--- config.mk ---
export PLATFORM = asap7
export DESIGN_NAME = alu_mdu_flat
export DESIGN_NICKNAME = d
export VERILOG_FILES = /design/src/rtl/alu_mdu_if.sv /design/src/rtl/alu_mdu.sv /design/src/flat_wrapper.sv
export SDC_FILE = /design/constraint.sdc
export NUM_CORES = 1
export LEC_CHECK = 0
export ABC_AREA = 1
export BUFFER_PORTS_ARGS = -buffer_cell BUFx2_ASAP7_75t_R
export CORE_MARGIN = 0.75
export CORE_UTILIZATION = 55
export CORNER = TC
export DETAILED_ROUTE_END_ITERATION = 10
export GPL_TIMING_DRIVEN = 0
export PLACE_DENSITY_LB_ADDON = 0.1
export SLEW_MARGIN = 20
export SYNTH_ARGS = -nofsm -noshare
export SYNTH_HDL_FRONTEND = slang
export SYNTH_SLANG_ARGS = --single-unit
--- constraint.sdc ---
# times in ps, capacitances in fF
create_clock -name CLK -period 1130 [get_ports CLK]
set_input_delay 226 -clock CLK [delete_from_list [all_inputs] [get_ports CLK]]
set_output_delay 226 -clock CLK [all_outputs]
set_load 10 [all_outputs]
--- src/rtl/alu_mdu_if.sv ---
// Request/result bundle between a requester and the alu_mdu execution unit.
interface alu_mdu_if #(
    parameter int unsigned XLEN = 32
);
    logic            START;
    logic [XLEN-1:0] A;
    logic [XLEN-1:0] B;
    logic [4:0]      CTRL;
    logic [2:0]      BRANCHCONDITION;
    logic            BUSY;
    logic            DONE;
    logic [XLEN-1:0] OUT;
    logic            BRANCHFLAG;
    logic            ILLEGAL;

    modport master (
        output START, A, B, CTRL, BRANCHCONDITION,
        input  BUSY, DONE, OUT, BRANCHFLAG, ILLEGAL
    );

    modport slave (
        input  START, A, B, CTRL, BRANCHCONDITION,
        output BUSY, DONE, OUT, BRANCHFLAG, ILLEGAL
    );
endinterface

--- src/rtl/alu_mdu.sv ---
// ALU with iterative multiply (shift-add) and optional restoring divide.
// Base ops complete in one cycle; MUL*/DIV*/REM* iterate XLEN cycles in RUN.
// Build macro ALU_MDU_DIV_EN: when defined the divider is present; when not,
// DIV/DIVU/REM/REMU are reported as illegal ops.
module alu_mdu #(
    parameter int unsigned XLEN = 32,
    parameter int unsigned SHW  = $clog2(XLEN)
) (
    input  logic     CLK,
    input  logic     RESETN,
    alu_mdu_if.slave bus
);
    localparam int unsigned CW = $clog2(XLEN);
    localparam int unsigned WW = 2 * XLEN + 1;

`ifdef ALU_MDU_DIV_EN
    localparam bit DIV_EN = 1'b1;
`else
    localparam bit DIV_EN = 1'b0;
`endif

    localparam logic [4:0] OP_ADD    = 5'b00000;
    localparam logic [4:0] OP_SUB    = 5'b00001;
    localparam logic [4:0] OP_SLL    = 5'b00010;
    localparam logic [4:0] OP_SRL    = 5'b00011;
    localparam logic [4:0] OP_SRA    = 5'b00100;
    localparam logic [4:0] OP_AND    = 5'b00101;
    localparam logic [4:0] OP_OR     = 5'b00110;
    localparam logic [4:0] OP_XOR    = 5'b00111;
    localparam logic [4:0] OP_SLT    = 5'b01000;
    localparam logic [4:0] OP_SLTU   = 5'b01001;
    localparam logic [4:0] OP_MUL    = 5'b10000;
    localparam logic [4:0] OP_MULH   = 5'b10001;
    localparam logic [4:0] OP_MULHSU = 5'b10010;
    localparam logic [4:0] OP_MULHU  = 5'b10011;
`ifdef ALU_MDU_DIV_EN
    localparam logic [4:0] OP_DIV    = 5'b10100;
    localparam logic [4:0] OP_DIVU   = 5'b10101;
    localparam logic [4:0] OP_REM    = 5'b10110;
    localparam logic [4:0] OP_REMU   = 5'b10111;
`endif

    localparam logic [2:0] BR_BEQ  = 3'b000;
    localparam logic [2:0] BR_BNE  = 3'b001;
    localparam logic [2:0] BR_BLT  = 3'b100;
    localparam logic [2:0] BR_BGE  = 3'b101;
    localparam logic [2:0] BR_BLTU = 3'b110;
    localparam logic [2:0] BR_BGEU = 3'b111;

    typedef enum logic [1:0] {
        S_IDLE = 2'd0,
        S_RUN  = 2'd1,
        S_FIN  = 2'd2
    } state_e;

    state_e          state_q, state_d;
    logic [CW-1:0]   cnt_q, cnt_d;
    logic [XLEN-1:0] a_q, a_d;
    logic [XLEN-1:0] b_q, b_d;
    logic [4:0]      ctrl_q, ctrl_d;
    logic [2:0]      bc_q, bc_d;
    logic [XLEN-1:0] mcand_q, mcand_d;
    logic [WW-1:0]   work_q, work_d;
    logic            neg_q, neg_d;
    logic            busy_q, busy_d;
    logic            done_q, done_d;
    logic [XLEN-1:0] out_q, out_d;
    logic            bflag_q, bflag_d;
    logic            ill_q, ill_d;

    logic            accept;
    logic            req_legal;
    logic            req_mdu;
    logic            sign_a;
    logic            sign_b;
    logic            a_neg;
    logic            b_neg;
    logic [XLEN-1:0] mag_a;
    logic [XLEN-1:0] mag_b;
    logic [XLEN:0]   mul_sum;
    logic [WW-1:0]   mul_step;
    logic [WW-1:0]   run_step;
    logic [2*XLEN-1:0] prod;
    logic [XLEN-1:0] mdu_res;

    function automatic logic op_legal(input logic [4:0] c);
        logic ok;
        if (!c[4]) begin
            ok = (c[3:0] <= 4'd9);
        end else begin
            ok = !c[3] && (!c[2] || DIV_EN);
        end
        return ok;
    endfunction

    function automatic logic [XLEN-1:0] base_result(input logic [4:0] c,
                                                    input logic [XLEN-1:0] a,
                                                    input logic [XLEN-1:0] b);
        logic [SHW-1:0]  sh;
        logic [XLEN-1:0] r;
        sh = b[SHW-1:0];
        case (c)
            OP_ADD:  r = a + b;
            OP_SUB:  r = a - b;
            OP_SLL:  r = a << sh;
            OP_SRL:  r = a >> sh;
            OP_SRA:  r = XLEN'($signed(a) >>> sh);
            OP_AND:  r = a & b;
            OP_OR:   r = a | b;
            OP_XOR:  r = a ^ b;
            OP_SLT:  r = XLEN'($signed(a) < $signed(b));
            OP_SLTU: r = XLEN'(a < b);
            default: r = '0;
        endcase
        return r;
    endfunction

    function automatic logic branch_taken(input logic [2:0] bc,
                                          input logic [XLEN-1:0] a,
                                          input logic [XLEN-1:0] b);
        logic t;
        case (bc)
            BR_BEQ:  t = (a == b);
            BR_BNE:  t = (a != b);
            BR_BLT:  t = ($signed(a) <  $signed(b));
            BR_BGE:  t = ($signed(a) >= $signed(b));
            BR_BLTU: t = (a <  b);
            BR_BGEU: t = (a >= b);
            default: t = 1'b0;
        endcase
        return t;
    endfunction

    // One shift-add partial product per RUN cycle on operand magnitudes.
    always_comb begin
        mul_sum  = work_q[WW-1:XLEN] + (work_q[0] ? {1'b0, mcand_q} : '0);
        mul_step = {1'b0, mul_sum, work_q[XLEN-1:1]};
    end

`ifdef ALU_MDU_DIV_EN
    logic [XLEN:0]   div_shift;
    logic [XLEN:0]   div_diff;
    logic [WW-1:0]   div_step;
    logic [XLEN-1:0] quo;
    logic [XLEN-1:0] rem;

    // One restoring-division quotient bit per RUN cycle on magnitudes.
    always_comb begin
        div_shift = {work_q[2*XLEN-1:XLEN], work_q[XLEN-1]};
        div_diff  = div_shift - {1'b0, mcand_q};
        if (div_diff[XLEN]) begin
            div_step = {div_shift, work_q[XLEN-2:0], 1'b0};
        end else begin
            div_step = {div_diff, work_q[XLEN-2:0], 1'b1};
        end
        quo = div_step[XLEN-1:0];
        rem = div_step[2*XLEN-1:XLEN];
    end

    assign run_step = ctrl_q[2] ? div_step : mul_step;
`else
    assign run_step = mul_step;
`endif

    // Final MDU result with sign correction, taken from the last iteration.
    always_comb begin
        prod = mul_step[2*XLEN-1:0];
        if (neg_q) begin
            prod = -prod;
        end
        mdu_res = '0;
        case (ctrl_q)
            OP_MUL:                       mdu_res = prod[XLEN-1:0];
            OP_MULH, OP_MULHSU, OP_MULHU: mdu_res = prod[2*XLEN-1:XLEN];
`ifdef ALU_MDU_DIV_EN
            OP_DIV:  mdu_res = (b_q == '0) ? '1 : (neg_q ? -quo : quo);
            OP_DIVU: mdu_res = (b_q == '0) ? '1 : quo;
            OP_REM:  mdu_res = (b_q == '0) ? a_q : (a_q[XLEN-1] ? -rem : rem);
            OP_REMU: mdu_res = (b_q == '0) ? a_q : rem;
`endif
            default: mdu_res = '0;
        endcase
    end

    // Operand signedness and magnitudes for an incoming MDU request.
    always_comb begin
        sign_a = (bus.CTRL == OP_MULH) || (bus.CTRL == OP_MULHSU);
        sign_b = (bus.CTRL == OP_MULH);
`ifdef ALU_MDU_DIV_EN
        if ((bus.CTRL == OP_DIV) || (bus.CTRL == OP_REM)) begin
            sign_a = 1'b1;
            sign_b = 1'b1;
        end
`endif
        a_neg = sign_a && bus.A[XLEN-1];
        b_neg = sign_b && bus.B[XLEN-1];
        mag_a = a_neg ? -bus.A : bus.A;
        mag_b = b_neg ? -bus.B : bus.B;
    end

    // Next-state, capture and result logic.
    always_comb begin
        state_d = state_q;
        cnt_d   = cnt_q;
        a_d     = a_q;
        b_d     = b_q;
        ctrl_d  = ctrl_q;
        bc_d    = bc_q;
        mcand_d = mcand_q;
        work_d  = work_q;
        neg_d   = neg_q;
        out_d   = out_q;
        bflag_d = bflag_q;
        ill_d   = ill_q;

        accept    = bus.START && (state_q != S_RUN);
        req_legal = op_legal(bus.CTRL);
        req_mdu   = req_legal && bus.CTRL[4];

        case (state_q)
            S_RUN: begin
                cnt_d  = cnt_q + CW'(1);
                work_d = run_step;
                if (cnt_q == CW'(XLEN - 1)) begin
                    state_d = S_FIN;
                    out_d   = mdu_res;
                    bflag_d = branch_taken(bc_q, a_q, b_q);
                    ill_d   = 1'b0;
                end
            end
            S_FIN:   state_d = S_IDLE;
            default: state_d = S_IDLE;
        endcase

        if (accept) begin
            a_d    = bus.A;
            b_d    = bus.B;
            ctrl_d = bus.CTRL;
            bc_d   = bus.BRANCHCONDITION;
            if (req_mdu) begin
                state_d = S_RUN;
                cnt_d   = '0;
                work_d  = {(XLEN + 1)'(0), mag_a};
                mcand_d = mag_b;
                neg_d   = a_neg ^ b_neg;
            end else begin
                state_d = S_FIN;
                out_d   = req_legal ? base_result(bus.CTRL, bus.A, bus.B) : '0;
                bflag_d = branch_taken(bus.BRANCHCONDITION, bus.A, bus.B);
                ill_d   = !req_legal;
            end
        end

        busy_d = (state_d == S_RUN);
        done_d = (state_d == S_FIN);
    end

    // State and datapath registers.
    always_ff @(posedge CLK or negedge RESETN) begin
        if (!RESETN) begin
            state_q <= S_IDLE;
            cnt_q   <= '0;
            a_q     <= '0;
            b_q     <= '0;
            ctrl_q  <= '0;
            bc_q    <= '0;
            mcand_q <= '0;
            work_q  <= '0;
            neg_q   <= 1'b0;
            busy_q  <= 1'b0;
            done_q  <= 1'b0;
            out_q   <= '0;
            bflag_q <= 1'b0;
            ill_q   <= 1'b0;
        end else begin
            state_q <= state_d;
            cnt_q   <= cnt_d;
            a_q     <= a_d;
            b_q     <= b_d;
            ctrl_q  <= ctrl_d;
            bc_q    <= bc_d;
            mcand_q <= mcand_d;
            work_q  <= work_d;
            neg_q   <= neg_d;
            busy_q  <= busy_d;
            done_q  <= done_d;
            out_q   <= out_d;
            bflag_q <= bflag_d;
            ill_q   <= ill_d;
        end
    end

    assign bus.BUSY       = busy_q;
    assign bus.DONE       = done_q;
    assign bus.OUT        = out_q;
    assign bus.BRANCHFLAG = bflag_q;
    assign bus.ILLEGAL    = ill_q;

endmodule

--- src/flat_wrapper.sv ---
// flat-port wrapper written by rule: the top's interface ports become plain ports
module alu_mdu_flat 
#(
    parameter int unsigned XLEN = 32,
    parameter int unsigned SHW  = $clog2(XLEN)
)
  (CLK, RESETN, bus_START, bus_A, bus_B, bus_CTRL, bus_BRANCHCONDITION, bus_BUSY, bus_DONE, bus_OUT, bus_BRANCHFLAG, bus_ILLEGAL);
  alu_mdu_if #(.XLEN(XLEN)) bus_i ();
  input  logic CLK;
  input  logic RESETN;
  input wire logic [$bits(bus_i.START)-1:0] bus_START;
  input wire logic [$bits(bus_i.A)-1:0] bus_A;
  input wire logic [$bits(bus_i.B)-1:0] bus_B;
  input wire logic [$bits(bus_i.CTRL)-1:0] bus_CTRL;
  input wire logic [$bits(bus_i.BRANCHCONDITION)-1:0] bus_BRANCHCONDITION;
  output wire logic [$bits(bus_i.BUSY)-1:0] bus_BUSY;
  output wire logic [$bits(bus_i.DONE)-1:0] bus_DONE;
  output wire logic [$bits(bus_i.OUT)-1:0] bus_OUT;
  output wire logic [$bits(bus_i.BRANCHFLAG)-1:0] bus_BRANCHFLAG;
  output wire logic [$bits(bus_i.ILLEGAL)-1:0] bus_ILLEGAL;
  assign bus_i.START = bus_START;
  assign bus_i.A = bus_A;
  assign bus_i.B = bus_B;
  assign bus_i.CTRL = bus_CTRL;
  assign bus_i.BRANCHCONDITION = bus_BRANCHCONDITION;
  assign bus_BUSY = bus_i.BUSY;
  assign bus_DONE = bus_i.DONE;
  assign bus_OUT = bus_i.OUT;
  assign bus_BRANCHFLAG = bus_i.BRANCHFLAG;
  assign bus_ILLEGAL = bus_i.ILLEGAL;
  alu_mdu #(.XLEN(XLEN), .SHW(SHW)) u_core (.CLK(CLK), .RESETN(RESETN), .bus(bus_i));
endmodule
==> results of run 1 <==
## power by group through the flow
stage | clock network, mW | registers, mW | logic [mW]
3_5_place_dp | 0 | 0.297 | 0.781
3_3_place_gp | 0 | 0.297 | 0.776
6_report | 0.185 | 0.294 | 0.790
4_1_cts | 0.185 | 0.293 | 0.782
5_1_grt | 0.192 | 0.297 | 0.817
2_1_floorplan | 0 | 0.288 | 0.670
## worst max-delay path, cell delays in order
cell and delay [ps]:
BUFx2 20, BUFx2 40, INVx1 36, FAx1 43, AO21x1 32, AOI21x1 20, OAI21x1 28, AOI21x1 23
OA21x2 36, OAI21x1 26, AOI21x1 33, AO21x1 49, AND2x2 31, OAI21x1 13, OAI21x1 12, NAND2x1 15
## synthesized netlist by cell type (10+ instances only)
library cell  count
NAND2x1         271
BUFx2           178
AND4x1           10
INVx1           462
OA21x2          113
OAI21x1         204
AOI22x1          20
AO21x1          500
OR3x1            74
AO32x1           74
NAND3x1          26
OA211x2          26
AOI221x1         10
AO221x1          30
DFFASRHQNx1     211
OR4x1            12
OR2x2            12
AND2x2          272
NOR3x1           11
NOR2x2           15
XNOR2x2          37
NAND2x2          13
XOR2x2          159
NOR2x1          445
AND3x1          111
AOI21x1         190
## routing by layer
layer	track usage	part of all wire
M2	0.4176	0.32
M3	0.4010	0.49
M4	0.05468	0.13
M5	0.06172	0.051
M6	0	0.00092
M7	0.003718	0.0028
## worst paths after layout
check / startpoint / to / slack, ps
setup / recovery: bus_A[1] / u_core.bus.BRANCHFLAG / 501
hold / removal: u_core.mcand_q[31] / u_core.mcand_q[31] / 58
setup reg to reg: u_core.work_q[0] / u_core.bus.OUT[28] / 514
hold reg to reg: u_core.mcand_q[31] / u_core.mcand_q[31] / 58
max in group asynchronous: RESETN / u_core.bus.OUT[29] / 731
min in group asynchronous: RESETN / u_core.b_q[14] / 142
## state kept, by name (all words and copies together), names as in the netlist
name                   flops
u_core.bus.ILLEGAL         1
u_core.cnt_q               5
u_core.work_q             65
u_core.ctrl_q              5
u_core.bus.BRANCHFLAG      1
u_core.bus.OUT            32
u_core.a_q                32
u_core.neg_q               1
u_core.bus.BUSY            1
u_core.b_q                32
u_core.bus.DONE            1
u_core.bc_q                3
u_core.mcand_q            32
## final cells by class
cell class                      count  area (sq um)
Buffer                            184         14.14
Clock buffer                       21         5.278
Clock inverter                      4        0.6269
Fill cell                        4436         284.4
Inverter                          470         20.70
Multi-Input combinational cell   2691         278.0
Sequential cell                   211         79.99
Tap cell                          246         7.173
Tie cell                          211         9.229
Timing Repair Buffer               76         6.371
## cell families (layout without fill, tap and decap cells)
kind of cell / Yosys count / count (layout) / synth area share
and+or+nand+nor: 1290 / 1290 / 0.3015
DFF: 211 / 211 / 0.2036
other: 1 / 211 / 0.0001113
buffers and inverters: 654 / 755 / 0.08871
AOI/OAI and AO/OA: 1190 / 1190 / 0.3197
xor gates and xnor gates: 203 / 203 / 0.08314
adders and majority gates: 8 / 8 / 0.003229
## per-stage QoR
step	hold WS, ps	total power, mW	instance area, sq um	std cells
floorplan	55.94	0.9580	402.0	3767
global placement	58.41	1.073	414.6	4087
detailed placement	58.80	1.077	415.6	4089
CTS	58.56	1.260	421.5	4114
global route	59.92	1.306	421.5	4114
finish	58.34	1.269	421.5	4114
==> impl_metrics.toml, run 1 <==
[run_status]
outcome = "finished, final reports clean"

[route]
vias = 34274
wl_m3_microns = 6437
drcViolationCount = 0
ant_nets = 0
vias_per_cell = 8.331
m4_length_microns = 1764
drtIter0Drc = 739
drt-wirelength-per-cell_microns = 3.179
wirelength_m2_microns = 4162
drt_pass1_iterations = 4
drt-total-wl_microns = 13080

[die]
rows = 98
initial_core_util = 0.5565
fp.dieW_microns = 28.23
io_pins = 111
die-area_sq_um = 796.7
core-area_sq_um = 705.8
die_h_microns = 28.23

[power_and_ir_drop]
intPower_mw = 0.6549
seqPwrFrac = 0.231
p_leak_nw = 323.8
peakVddDrop_mv = 2.217
power.density_mw_per_mm2 = 3011
sw_frac_of_total = 0.4837
pwr-share-clk = 0.146
pwr-share-comb = 0.623
p_sw_mw = 0.6139

[clocking]
cts_resized = 0
cts.clk_slew.worst_paths_ps = 15
clockRootBuffer = "BUFx8"
clock_latency_ps = 90
hold_buffers = 0
cts_setup_buffers = 0
cts.sinks = 211
clock_path_buffers = 3
cts_tree = "done"
cts-buffers-inserted = 15
htree_num_levels = 1

[sta]
fin_crit_ps = 628.8
relSlewSlack = 0.4033
fin_setup_tns_ps = 0
fmax_mhz = 1590
finalHoldViolCount = 0
timing.final.ws_setup_ps = 501.2
fin_crit_sh = 0.5565
setup_viol = 0
rsz0062_at_grt = "no"
tightest_slew_ps = 191.0
fin_skew_ps = 10.70
slew_viol_final = 0

[min_path]
hold_path_depth = 1
min_path_type = "flop to flop"

[final_layout]
antenna_cells = 0
drive_gt1_frac = 0.2464
utilization = 0.5971
fin_nets = 3938
layout_commonest_cell = "AO21x1"
layout_common_cells = "500 x AO21x1, 462 x INVx1, 445 x NOR2x1, 272 x AND2x2, 271 x NAND2x1"
synthToLayoutAreaGrowth_pct = 7.289

[logic_synthesis]
ys.flop_type = "DFFASRHQNx1"
syn_avg_cell_area_sq_um = 0.1104
syn_inst = 3557
synthArstFlopShare = 1.000
yosys_warnings = 1
yosys.area.top_type_share = 0.2036
yosys-top-cells-area = "DFFASRHQNx1 20%, AO21x1 11%, NOR2x1 9.9%"
ys_seq_area_frac = 0.2036
synth_top_area_cell = "DFFASRHQNx1"
netlist_area_sq_um = 392.8
yosysUniqueCellTypes = 45
synth_seq_cells = 211

[placement]
gp_congestion = 0.7240
post-place-ws_ps = 424.5
dp_hpwl_microns = 10930
io_buffer_count = 74

[worst_setup_path]
cp_max_fo = 10
cp-end-kind = "flop"
rr_worst_depth = 21
critPathLaunchType = "input pin"
crit_required_ps = 1194
crit_type = "input pin to flop"
crit_arrival_ps = 693

[global_route]
grt_usage = 0.1924
grt_max_degree = 74
grt_pass1_wl_microns = 18380
grt-ovfl-total = 0
grt_pass1_vias = 29247

[run]
drv_cap = 0
Note: power is estimated with default switching activity, not from simulation.
==> run 2: changes to the inputs <==
clock period = 610 ps   (was 1130 ps; I/O delays follow)
==> run 2 against run 1 <==
Net effect: worst hold slack lost 19 ps; global-route usage is the same; count of clock-buffer cells in the layout is the same; clock power grew 85%; sequential power grew 85%; via count is essentially flat; critical endpoint is now u_core.bus.OUT[28]; flip-flop and latch count is the same; total power grew 85%.
==> impl_metrics.toml, run 2 (synthesized netlist as in run 1, its figures left out) <==
[die]
io_pins = 111
die-area_sq_um = 796.7
die_h_microns = 28.23
core-area_sq_um = 705.8
rows = 98
fp.dieW_microns = 28.23
initial_core_util = 0.5565

[worst_setup_path]
rr_worst_depth = 21
rrSetupSlack_ps = 20
cp_slowest_cell = "DFFASRHQNx1"
cp_top_family = "simple AND/OR/NAND/NOR gates"
critPathMaxStageDelay_ps = 68
cp_max_fo = 10
startpoint = "u_core.work_q[0]"
r2r-start = "u_core.work_q[0]"
cp.depth = 21
cp-end-kind = "flop"
cpMostUsedCell = "BUFx12f"
worstSetupEndpoint = "u_core.bus.OUT[28]"
path_cells = "BUFx12f > BUFx12f > BUFx12f > NOR2x2 > FAx1 > INVx1 > NAND3x1 > NOR2x1 > OAI21x1 > NAND2x1 > XOR2x2 > INVx1 > NAND2x1 > NOR2x1 > AOI21x1 > NOR2x2 > AND2x4 > AO21x1 > AOI21x1 > OAI21x1 > NAND2x2"
crit_type = "flop to flop"
crit_required_ps = 676
critPathLaunchType = "flop"
worst-path-buf-inv = 5
r2r-end = "u_core.bus.OUT[28]"
crit_arrival_ps = 655

[power_and_ir_drop]
pwr-share-comb = 0.623
seqPwrFrac = 0.231
sw_frac_of_total = 0.4835
peakVddDrop_mv = 4.104
pwr-share-clk = 0.146
intPower_mw = 1.216
p_leak_nw = 324.7
power_mw = 2.354
power.density_mw_per_mm2 = 5580
p_sw_mw = 1.138

[final_layout]
antenna_cells = 0
synthToLayoutAreaGrowth_pct = 7.401
max_flop_register = "u_core.work_q"
final_area_sq_um = 421.9
layout_common_cells = "500 x AO21x1, 462 x INVx1, 445 x NOR2x1, 272 x AND2x2, 271 x NAND2x1"
multi_input_area_sq_um = 278.0
drive_gt1_frac = 0.2474
seqCellArea_sq_um = 79.99
layout_commonest_cell = "AO21x1"
nFillCells = 4437
fin_nets = 3943
largest_register_ffs = 65
utilization = 0.5977

[clocking]
cts_setup_buffers = 0
clock_path_buffers = 3
cts_tree = "done"
cts.clk_slew.worst_paths_ps = 21
cts-buffers-inserted = 15
cts.sinks = 211
cts_resized = 0
hold_buffers = 0
htree_num_levels = 1
clock_latency_ps = 89
clockRootBuffer = "BUFx8"

[global_route]
grt_max_degree = 74
grt-busiest-layer = "M2"
use_m4 = 0.05468
grtUsagem3 = 0.4010
grt_pass1_wl_microns = 18380
grt_usage = 0.1924
grt_pass1_vias = 29247
grt-ovfl-total = 0
use_m2 = 0.4176

[sta]
fin_skew_ps = 9.991
tightest_slew_ps = 171.4
setup_viol = 0
fin_crit_ps = 589.7
fin_crit_sh = 0.9668
slew_viol_final = 0
fin_setup_tns_ps = 0
finalHoldViolCount = 0
fmax_mhz = 1696
relSlewSlack = 0.4644
hold_slack_ps = 39.02

[route]
drcViolationCount = 0
vias_per_cell = 8.328
vias = 34305
drt_pass1_iterations = 6
drt-wirelength-per-cell_microns = 3.171
drt-total-wl_microns = 13060
drtIter0Drc = 698
ant_nets = 0

[placement]
io_buffer_count = 74
placedInstanceArea_sq_um = 415.6
dp_hpwl_microns = 10930
gp_congestion = 0.7240

[min_path]
min_path_type = "input pin to asynchronous set/reset pin"

[run]
drv_cap = 0

[run_status]
outcome = "finished, final reports clean"
-- run 2: changes by cell type in the layout (fill, tap and decap cells not counted) --
cell,previous run,this run
BUFx3,1,6
-- run 2: worst min-delay path by stage --
| stage | endpoint |
|---|---|
| after floorplan | u_core.mcand_q[31] |
| after global placement | u_core.mcand_q[31] |
| after detailed placement | u_core.mcand_q[31] |
| after CTS | u_core.b_q[13] |
| after global routing | u_core.b_q[13] |
| final | u_core.b_q[14] |
-- run 2: worst register-to-register path, stage by stage, from the launching register on --
cell and delay, ps:
DFFASRHQNx1 68, BUFx12f 26, BUFx12f 24, BUFx12f 29, NOR2x2 18, FAx1 39
INVx1 24, NAND3x1 26, NOR2x1 24, OAI21x1 24, NAND2x1 14, XOR2x2 42
INVx1 17, NAND2x1 15, NOR2x1 14, AOI21x1 32, NOR2x2 27, AND2x4 27
AO21x1 23, AOI21x1 19, OAI21x1 21, NAND2x2 14
-- run 2: cell type report --
type / count / share of cell area
buffer: 184 / 0.03352
clock buffer: 21 / 0.01251
clock inverter: 4 / 0.001486
inverter: 470 / 0.04907
multi-input combinational: 2691 / 0.6588
sequential: 211 / 0.1896
tap: 246 / 0.01700
tie: 211 / 0.02188
timing repair buffer: 81 / 0.01614
-- run 2: metrics by stage --
step | setup slack (ps) | instances
CTS | 6.727 | 4114
finish | 20.26 | 4119
detailed placement | 8.513 | 4089
global placement | 9.085 | 4087
floorplan | 72.15 | 3767
global route | -0.1686 | 4119
-- run 2: layer usage --
| metal | routed length (microns) | part of all wire | vias up |
|---|---|---|---|
| M1 | - | - | 12204 |
| M2 | 4110 | 0.31 | 18832 |
| M3 | 6424 | 0.49 | 2917 |
| M4 | 1826 | 0.14 | 330 |
| M5 | 656 | 0.050 | 17 |
| M6 | 12 | 0.00092 | 5 |
| M7 | 30 | 0.0023 | - |
-- run 2: power groups by stage --
stage,Combinational [mW],Clock (mW),Sequential (mW)
global route,1.52,0.356,0.549
CTS,1.45,0.343,0.543
finish,1.47,0.343,0.544
floorplan,1.24,0,0.533
global placement,1.44,0,0.550
detailed placement,1.45,0,0.549
==> run 3: changes to the inputs <==
ABC_AREA = 0   (was 1)
MAX_ROUTING_LAYER = M5   (was unset)
==> run 3 against run 2 <==
Net effect: the run now ends with setup timing unresolved; clock skew fell by 1.5 ps; via count rose by 1.6%; area after synthesis fell by 1.3%; die area fell by 1.3%; final area barely moved; utilization rose by 0.42 points; combinational power rose by 31%; fmax fell by 4.8%; critical path depth fell by 7; highest routed layer is now M5.
==> impl_metrics.toml, run 3 <==
[sta]
fin_skew_ps = 8.485
rsz0062_at_grt = "yes"
setup_viol = 5
relSlewSlack = 0.3817
slew_viol_final = 0
fin_crit_ps = 619.7
hold_slack_ps = 38.50
fin_setup_tns_ps = -29.47
fmax_mhz = 1614
tightest_slew_ps = 197.8
finalHoldViolCount = 0
fin_crit_sh = 1.016
timing.final.ws_setup_ps = -9.655

[logic_synthesis]
synthArstFlopShare = 1.000
synth_top_area_cell = "DFFASRHQNx1"
synth_compound_area_frac = 0.3347
yosysUniqueCellTypes = 42
netlist_area_sq_um = 387.6
syn_avg_cell_area_sq_um = 0.1199
syn_inst = 3233
ys_seq_area_frac = 0.2064
synthSimpleGateAreaFrac = 0.2375
yosys_warnings = 1
synth_commonest_cells = "413 x AO21x1, 281 x BUFx2, 232 x INVx1, 211 x DFFASRHQNx1, 202 x NOR2x1"
yosys.area.top_type_share = 0.2064
ys.flop_type = "DFFASRHQNx1"
synth_xor_area_frac = 0.1155
yosys-top-cells-area = "DFFASRHQNx1 21%, AO21x1 9.3%, XNOR2x2 7.8%"
synth_fa_ha_area_frac = 0.02629
synth_comb_area_leader = "compound AO/OA/AOI/OAI gates"
synthMostInstantiatedCell = "AO21x1"
synth_seq_cells = 211

[power_and_ir_drop]
peakVddDrop_mv = 4.382
intPower_mw = 1.536
power.density_mw_per_mm2 = 6670
p_leak_nw = 318.8
pwr-share-comb = 0.685
p_sw_mw = 1.281
power_mw = 2.817
sw_frac_of_total = 0.4547
pwr-share-clk = 0.117
seqPwrFrac = 0.198

[final_layout]
fin_cells = 3826
layout_commonest_cell = "AO21x1"
antenna_cells = 0
max_flop_register = "u_core.work_q"
synthToLayoutAreaGrowth_pct = 8.953
final_area_sq_um = 422.3
layout_common_cells = "412 x AO21x1, 345 x BUFx2, 230 x INVx1, 211 x DFFASRHQNx1, 211 x TIEHIx1"
fin_nets = 3650
utilization = 0.6019
drive_gt1_frac = 0.3885
largest_register_ffs = 65

[run_status]
outcome = "finished with violations"
failed_checks = "setup timing"

[worst_setup_path]
rr_worst_depth = 14
rrSetupSlack_ps = -10
crit_type = "flop to flop"
crit_required_ps = 687
cp_max_fo = 10
r2r-end = "u_core.bus.OUT[26]"
r2r-start = "u_core.work_q[0]"
crit_arrival_ps = 697
cp-end-kind = "flop"
critPathLaunchType = "flop"

[global_route]
grt_max_degree = 61
grt-ovfl-total = 0
grt_pass1_wl_microns = 19110
grt_usage = 0.2594
grt_pass1_vias = 30034

[die]
initial_core_util = 0.5525
die-area_sq_um = 786.6
fp.dieW_microns = 28.05
rows = 98
core-area_sq_um = 701.6
die_h_microns = 28.05
io_pins = 111

[clocking]
clock_latency_ps = 86
clockRootBuffer = "BUFx8"
cts.clk_slew.worst_paths_ps = 16
htree_num_levels = 1
clock_path_buffers = 3
cts-buffers-inserted = 15
cts_tree = "done"
cts.sinks = 211

[placement]
io_buffer_count = 81
post-place-ws_ps = -137.0
gp_congestion = 0.8066
dp_hpwl_microns = 11140
dp.cells = 3773
placedInstanceArea_sq_um = 413.5

[run]
drv_cap = 0

[route]
drcViolationCount = 0
drtIter0Drc = 1063
vias_per_cell = 9.112
drt-total-wl_microns = 13590
vias = 34861
drt-wirelength-per-cell_microns = 3.553
ant_nets = 0
drt_pass1_iterations = 6

[min_path]
min_path_type = "input pin to asynchronous set/reset pin"
## run 3: per-layer routing
layer	global-route usage	up-vias	wire length (microns)
M1	-	11942	-
M2	0.4084	19019	4016
M3	0.4134	3393	6585
M4	0.08586	507	2221
M5	0.06521	0	769
M6	-	0	0
M7	-	-	0
## run 3: worst max-delay path: stages (launching register included)
cell	delay, ps
DFFASRHQNx1	66
BUFx6f	24
BUFx2	42
BUFx3	46
BUFx2	54
OAI22x1	38
XNOR2x2	45
AND2x2	26
AND5x1	47
AND3x2	41
AND5x2	46
AO21x1	22
XOR2x2	28
AO32x1	35
AO222x2	42
## run 3: cells by family after synthesis
family / after synthesis
AOI/OAI and AO/OA: 1134
and+or+nand+nor: 1017
buffers and inverters: 515
xor gates and xnor gates: 279
DFF: 211
adders and majority gates: 76
other: 1
## run 3: power groups by stage
| stage | Combinational, mW | Clock (mW) | Sequential, mW |
|---|---|---|---|
| 2_1_floorplan | 1.58 | 0 | 0.551 |
| 3_3_place_gp | 1.84 | 0 | 0.566 |
| 3_5_place_dp | 1.86 | 0 | 0.565 |
| 4_1_cts | 1.89 | 0.331 | 0.557 |
| 5_1_grt | 1.98 | 0.343 | 0.564 |
| 6_report | 1.93 | 0.330 | 0.558 |
## run 3: cell type report
class | count | area (sq um)
fillers | 4061 | 279.3
multi-input cells | 2506 | 277.9
flip-flops and latches | 211 | 79.99
plain buffers | 280 | 22.26
well taps | 246 | 7.173
inverters | 232 | 10.18
clock buffers | 16 | 4.578
clock inverters | 9 | 0.9040
repair buffers | 115 | 10.10
tie cells | 211 | 9.229
## run 3: what timing repair did
action | 4_1_cts | 5_1_grt
pin swaps | 16 | 19
gates cloned | 0 | 1
setup buffers | 17 | 13
endpoints found under the setup margin | 25 | 13
hold buffers | 0 | 0
gates resized for setup | 19 | 3
## run 3: worst max-delay path by stage
stage                      from            endpoint  cells after the start
3_5_place_dp           bus_B[1]  u_core.mcand_q[31]                     15
4_1_cts        u_core.work_q[0]  u_core.bus.OUT[31]                     18
5_1_grt        u_core.work_q[0]  u_core.bus.OUT[23]                     18
6_report       u_core.work_q[0]  u_core.bus.OUT[26]                     14
3_3_place_gp           bus_B[1]  u_core.mcand_q[31]                     15
2_1_floorplan          bus_B[1]  u_core.mcand_q[31]                     14
